[src/rtl/pool_pkg.sv]
// rtl/pool_pkg.sv - shared types and combine operator for the 2x2 pooling engine
package pool_pkg;

    // Wide enough for any DATA_W up to OP_W-2 plus the two-bit window sum growth
    localparam int OP_W = 33;

    typedef enum logic {
        POOL_MAX = 1'b0,
        POOL_AVG = 1'b1
    } pool_mode_e;

    typedef enum logic [1:0] {
        IDLE  = 2'd0,
        RUN   = 2'd1,
        DRAIN = 2'd2
    } pool_state_e;

    function automatic logic signed [OP_W-1:0] pool_op(
        input logic signed [OP_W-1:0] a,
        input logic signed [OP_W-1:0] b,
        input pool_mode_e             mode
    );
        if (mode == POOL_MAX) begin
            return (a > b) ? a : b;
        end
        return a + b;
    endfunction

endpackage

[src/rtl/pool_line_buffer.sv]
// rtl/pool_line_buffer.sv - one-row store of horizontal partial results, all channels side by side
module pool_line_buffer #(
    parameter int CH    = 4,
    parameter int W     = 17,
    parameter int DEPTH = 14,
    parameter int AW    = 4
) (
    input  logic            clk,
    input  logic            i_we,
    input  logic [AW-1:0]   i_waddr,
    input  logic [CH*W-1:0] i_wdata,
    input  logic [AW-1:0]   i_raddr,
    output logic [CH*W-1:0] o_rdata
);

    logic [CH*W-1:0] r_mem [DEPTH];

    always_ff @(posedge clk) begin
        if (i_we) begin
            r_mem[i_waddr] <= i_wdata;
        end
    end

    assign o_rdata = r_mem[i_raddr];

endmodule

[src/rtl/pool2x2_stream_unit.sv]
// rtl/pool2x2_stream_unit.sv - streaming 2x2 stride-2 max/average pooling with valid/ready on both sides
module pool2x2_stream_unit
    import pool_pkg::*;
#(
    parameter int DATA_W = 16,
    parameter int CH     = 4,
    parameter int IMG_W  = 28,
    parameter int IMG_H  = 28,
    parameter int BUF_AW = $clog2(IMG_W/2)
) (
    input  logic                 clk,
    input  logic                 rst,
    input  logic                 start,
    input  logic                 mode,
    input  logic                 in_valid,
    input  logic [CH*DATA_W-1:0] in_data,
    output logic                 in_ready,
    output logic                 out_valid,
    output logic [CH*DATA_W-1:0] out_data,
    input  logic                 out_ready,
    output logic                 out_last,
    output logic                 busy,
    output logic                 done
);

    localparam int HW = DATA_W + 1;
    localparam int CW = $clog2(IMG_W);
    localparam int RW = $clog2(IMG_H);
    localparam int AW = (BUF_AW > 0) ? BUF_AW : 1;

    if ((IMG_W % 2) != 0 || IMG_W < 2 || (IMG_H % 2) != 0 || IMG_H < 2 || CH < 1 || DATA_W > OP_W - 2)
    begin : g_param_check
        $error("pool2x2_stream_unit: IMG_W/IMG_H must be even and >= 2, CH >= 1, DATA_W <= OP_W-2");
    end

    pool_state_e          r_state, w_next;
    pool_mode_e           r_mode;
    logic [CW-1:0]        r_col;
    logic [RW-1:0]        r_row;
    logic [CH*HW-1:0]     r_h;
    logic [CH*DATA_W-1:0] r_out;
    logic                 r_out_valid, r_out_last;

    logic                 w_accept, w_col_last, w_row_last, w_lb_we;
    logic [AW-1:0]        w_addr;
    logic [CH*HW-1:0]     w_pix_ext, w_lb_wdata, w_lb_rdata;
    logic [CH*DATA_W-1:0] w_win;

    assign w_accept   = in_valid && in_ready;
    assign w_col_last = (r_col == CW'(IMG_W - 1));
    assign w_row_last = (r_row == RW'(IMG_H - 1));
    assign w_addr     = AW'(r_col >> 1);
    assign w_lb_we    = w_accept && r_col[0] && !r_row[0];

    pool_line_buffer #(
        .CH(CH), .W(HW), .DEPTH(IMG_W/2), .AW(AW)
    ) u_line_buffer (
        .clk     (clk),
        .i_we    (w_lb_we),
        .i_waddr (w_addr),
        .i_wdata (w_lb_wdata),
        .i_raddr (w_addr),
        .o_rdata (w_lb_rdata)
    );

    // Horizontal pair is combined first; odd rows then fold in the stored upper pair
    always_comb begin
        logic signed [OP_W-1:0] v_pix, v_h, v_lb, v_sum;
        w_pix_ext  = '0;
        w_lb_wdata = '0;
        w_win      = '0;
        v_pix      = '0;
        v_h        = '0;
        v_lb       = '0;
        v_sum      = '0;
        for (int c = 0; c < CH; c++) begin
            v_pix = OP_W'($signed(in_data[c*DATA_W +: DATA_W]));
            v_h   = pool_op(OP_W'($signed(r_h[c*HW +: HW])), v_pix, r_mode);
            v_lb  = OP_W'($signed(w_lb_rdata[c*HW +: HW]));
            v_sum = pool_op(v_lb, v_h, r_mode);
            w_pix_ext[c*HW +: HW]  = v_pix[HW-1:0];
            w_lb_wdata[c*HW +: HW] = v_h[HW-1:0];
            w_win[c*DATA_W +: DATA_W] = (r_mode == POOL_AVG) ? DATA_W'(v_sum >>> 2)
                                                             : v_sum[DATA_W-1:0];
        end
    end

    always_ff @(posedge clk) begin
        if (rst) begin
            r_state <= IDLE;
        end else begin
            r_state <= w_next;
        end
    end

    always_comb begin
        w_next = r_state;
        case (r_state)
            IDLE:    if (start) w_next = RUN;
            RUN:     if (w_accept && w_col_last && w_row_last) w_next = DRAIN;
            DRAIN:   if (r_out_valid && out_ready) w_next = IDLE;
            default: w_next = IDLE;
        endcase
    end

    always_comb begin
        busy     = (r_state != IDLE);
        in_ready = (r_state == RUN) && (!r_out_valid || out_ready);
        done     = (r_state == DRAIN) && r_out_valid && out_ready;
    end

    always_ff @(posedge clk) begin
        if (rst) begin
            r_col       <= '0;
            r_row       <= '0;
            r_h         <= '0;
            r_mode      <= POOL_MAX;
            r_out       <= '0;
            r_out_valid <= 1'b0;
            r_out_last  <= 1'b0;
        end else begin
            if (r_state == IDLE && start) begin
                r_col  <= '0;
                r_row  <= '0;
                r_mode <= pool_mode_e'(mode);
            end
            if (w_accept) begin
                if (!r_col[0]) begin
                    r_h <= w_pix_ext;
                end
                if (w_col_last) begin
                    r_col <= '0;
                    r_row <= w_row_last ? '0 : r_row + 1'b1;
                end else begin
                    r_col <= r_col + 1'b1;
                end
            end
            if (w_accept && r_col[0] && r_row[0]) begin
                r_out       <= w_win;
                r_out_valid <= 1'b1;
                r_out_last  <= w_col_last && w_row_last;
            end else if (out_ready) begin
                r_out_valid <= 1'b0;
                r_out_last  <= 1'b0;
            end
        end
    end

    assign out_valid = r_out_valid;
    assign out_data  = r_out;
    assign out_last  = r_out_last;

endmodule
[config.mk]
export PLATFORM = ihp-sg13g2
export DESIGN_NAME = pool2x2_stream_unit
export DESIGN_NICKNAME = d
export VERILOG_FILES = /design/src/rtl/pool_pkg.sv /design/src/rtl/pool_line_buffer.sv /design/src/rtl/pool2x2_stream_unit.sv
export SDC_FILE = /design/constraint.sdc
export NUM_CORES = 2
export LEC_CHECK = 0
export BUFFER_PORTS_ARGS = -buffer_cell sg13g2_buf_2
export CORE_MARGIN = 35
export CORE_UTILIZATION = 57
export DETAILED_ROUTE_END_ITERATION = 10
export GPL_ROUTABILITY_DRIVEN = 0
export PLACE_DENSITY = 0.76
export SLEW_MARGIN = 20
export SYNTH_ARGS = -nofsm -noshare
export SYNTH_HDL_FRONTEND = slang
export SYNTH_SLANG_ARGS = --single-unit
[constraint.sdc]
create_clock -name clk -period 3.59 [get_ports clk]
set_input_delay 0.5385 -clock clk [delete_from_list [all_inputs] [get_ports clk]]
set_output_delay 0.5385 -clock clk [all_outputs]
set_load 0.05 [all_outputs]
==> impl_metrics.py <==
metrics = {
    "yosys": {
        "synthXorXnorAreaFrac_pct": 2.05,
        "synth.mux.area_fraction_pct": 10.6,
        "synth-seq-cells": 1099,
        "synth-main-ff-cell": "dfrbpq_1",
        "synth_top_cells_by_count": "nand2_1, o21ai_1, dfrbpq_1, buf_1, a21oi_1",
        "synth-compound-area-share_pct": 15.2,
        "ys_warn_count": 1,
        "synth_top_area_share_pct": 46.7,
        "ys_seq_area_share_pct": 46.7,
        "yosysTopAreaCell": "dfrbpq_1",
        "synth_comb_area_leader": "simple AND/OR/NAND/NOR gates",
        "syn_inst": 7070,
        "synth_top_cells_by_area": "dfrbpq_1, o21ai_1, nand2_1, mux4_1, buf_1",
        "synthSimpleGateAreaFrac_pct": 17.9,
        "syn_avg_cell_area_um2": 16.3,
        "syn_area_um2": 115000,
        "synth_most_common_cell": "nand2_1",
        "synth_cell_types": 39,
    },
    "die": {
        "coreArea_um2": 201000,
        "chipHeight_um": 520,
        "core.rowCount": 118,
        "ios": 139,
        "dieArea_um2": 270000,
        "tapCellCount": 0,
        "dieWidth_um": 520,
        "start_util_pct": 57.5,
    },
    "worst_setup_path": {
        "path_class": "reg2reg",
        "crit_arrival_ns": 4.00,
        "path_max_fanout": 8,
        "critPathSlowestCell": "buf_1",
        "worst_setup_path_start_kind": "register",
        "critPathMaxStageDelay_ns": 0.24,
        "path_cells": "buf_8 > buf_8 > buf_1 > buf_1 > mux4_1 > nor2_1 > a21oi_1 > mux2_1 > inv_1 > nand3b_1 > a221oi_1 > a21o_1 > a221oi_1 > nor4_2 > nand4_1 > nand4_1 > nand2b_1 > o21ai_1 > a21o_1 > buf_1 > o21ai_1 > nand4_1 > xnor2_1 > a221oi_1",
        "end_kind": "register",
        "r2r_cells": 24,
        "worst_ep_required_time_ns": 3.86,
    },
    "power": {
        "p_leak_uw": 4.74,
        "ir_drop_mv": 4.85,
        "powerDensity_nw_per_um2": 236,
    },
    "placed_design": {
        "pre_cts_ws_ns": -0.467,
        "dp_hpwl_mm": 200,
        "placed_area_um2": 129000,
        "io_buffers": 138,
    },
    "route": {
        "wl_mm": 261,
        "drt_iter0_drc": 3575,
        "drt-pass1-iter-count": 5,
        "drc_errors": 0,
        "antenna_left": 0,
        "route.vias.total": 57559,
        "wl_per_cell_um": 28.2,
        "viasPerCell": 6.22,
    },
    "job": {
        "maxCapViolations": 0,
    },
    "grt": {
        "grt_max_degree": 17,
        "grt_pass1_wl_mm": 392,
        "grtUsageTotal_pct": 11.8,
        "grt_overflow": 0,
        "antenna_found_initial": 0,
        "grt_pass1_vias": 55434,
    },
    "final_layout": {
        "stdcell_area_um2": 140000,
        "area_growth_pct": 21.3,
        "drive_gt1_share_pct": 8.39,
        "num_antenna_cells": 0,
        "nets": 9310,
    },
    "sta": {
        "hold_violations": 0,
        "relSlewSlack_pct": 71.8,
        "rsz0062_at_grt": "yes",
        "fin_crit_sh_pct": 104,
        "fin_crit_ns": 3.73,
        "worstMarginPinSlew_ns": 0.706,
        "drv_fanout": 1,
        "max_freq_mhz": 268,
        "fin_ws_ns": -0.143,
        "final-setup-viol-count": 30,
        "skew_ns": 0.0120,
        "slew_viol_final": 0,
    },
    "min_path": {
        "holdPathStages": 2,
        "hold_class": "reg2reg",
    },
    "clock_network": {
        "worstSkewPairLatency_ns": 0.42,
        "cts-htree-levels": 5,
        "clock-sinks": 1099,
        "clk_pin_slew_ns": 0.03,
        "cts_tree": "built",
        "cts-root-buf": "buf_16",
        "cts_buffers": 187,
        "cts.path.max_buffers": 4,
    },
    "outcome": {
        "violations": "fanout limit, setup timing",
        "status": "complete, but fails checks",
    },
}
placed cells by master (no fill, tap or decap), types with 90 or more instances in the layout:
master,count
o21ai_1,1245
dfrbpq_1,1074
buf_1,1363
mux4_1,242
and2_1,90
inv_1,156
buf_2,323
nor2_1,274
buf_16,205
a21oi_1,317
nand3_1,117
xnor2_1,128
nor2b_1,112
nand2b_1,116
a221oi_1,101
mux2_1,164
nand2_1,1353
tiehi,1099
path summary, 6_finish.rpt:
path / startpoint / end / slack, ns
max: register / out_data[14] / -0.14
min: u_line_buffer.r_mem[3][42] / u_line_buffer.r_mem[3][42] / 0.28
max reg2reg: register / out_data[14] / -0.14
min reg2reg: u_line_buffer.r_mem[3][42] / u_line_buffer.r_mem[3][42] / 0.28
report_power, final:
group,internal [uW],switching [uW]
Clock,8020,3910
Combinational,1790,2360
Sequential,16900,78.9
Total,26700,6350
sequential cells by signal, indices dropped and copies added, names as in the netlist, named ones only:
register and flops:
u_line_buffer.r_mem 952, out_valid 1, r_col 5, r_row 5
r_h 64, out_data 64, r_mode 1, out_last 1
r_state 2
critical path, delay by kind of cell, from the launching register on:
family	cells	cell delay, ns
compound gates	8	1.06
simple gates	7	0.97
buf+inv	6	0.78
mux	2	0.41
flops	1	0.22
xor+xnor	1	0.14
routing by layer:
metal   track usage (%)  vias up  wire length, um
Metal3             19.8     2212           119000
Metal2             27.9    26660           128000
Metal1                -    28667                -
Metal4            0.319       20            14100
Metal5                0        -              260
what timing repair did:
item                                    CTS  global route
endpoints found under the setup margin   33           114
resized for setup                        14           185
hold buffers                              0             0
setup buffers                            25           104
pin swaps                                29           194
per-stage QoR:
| step | power, uW | utilization, % | setup TNS (ns) | hold slack [ns] | std cells |
|---|---|---|---|---|---|
| after floorplan | 19700 | - | -0.132 | 0.260 | 8168 |
| after global placement | 20600 | 64.3 | -19.22 | 0.269 | 8934 |
| after detailed placement | 20700 | 64.3 | -29.71 | 0.275 | 8934 |
| after CTS | 32600 | 68.9 | 0 | 0.220 | 9157 |
| after global routing | 33800 | 69.8 | -14.75 | 0.236 | 9249 |
| final | 33000 | 69.8 | -1.73 | 0.280 | 9249 |
cells by family (layout without fill, tap and decap cells):
group	Yosys count	in the layout
other cells	1	1099
buf+inv	1054	2135
mux	409	409
flops	1099	1099
xor+xnor	163	163
simple gates	2514	2514
compound gates	1830	1830
layout make-up:
class / count / area (um2)
Timing Repair Buffer: 1778 / 14800
Inverter: 159 / 871
Multi-Input combinational cell: 4916 / 53400
Clock buffer: 198 / 8980
Tie cell: 1099 / 7980
Sequential cell: 1099 / 53900
Fill cell: 8955 / 60700
(Power assumes the default switching activity.)
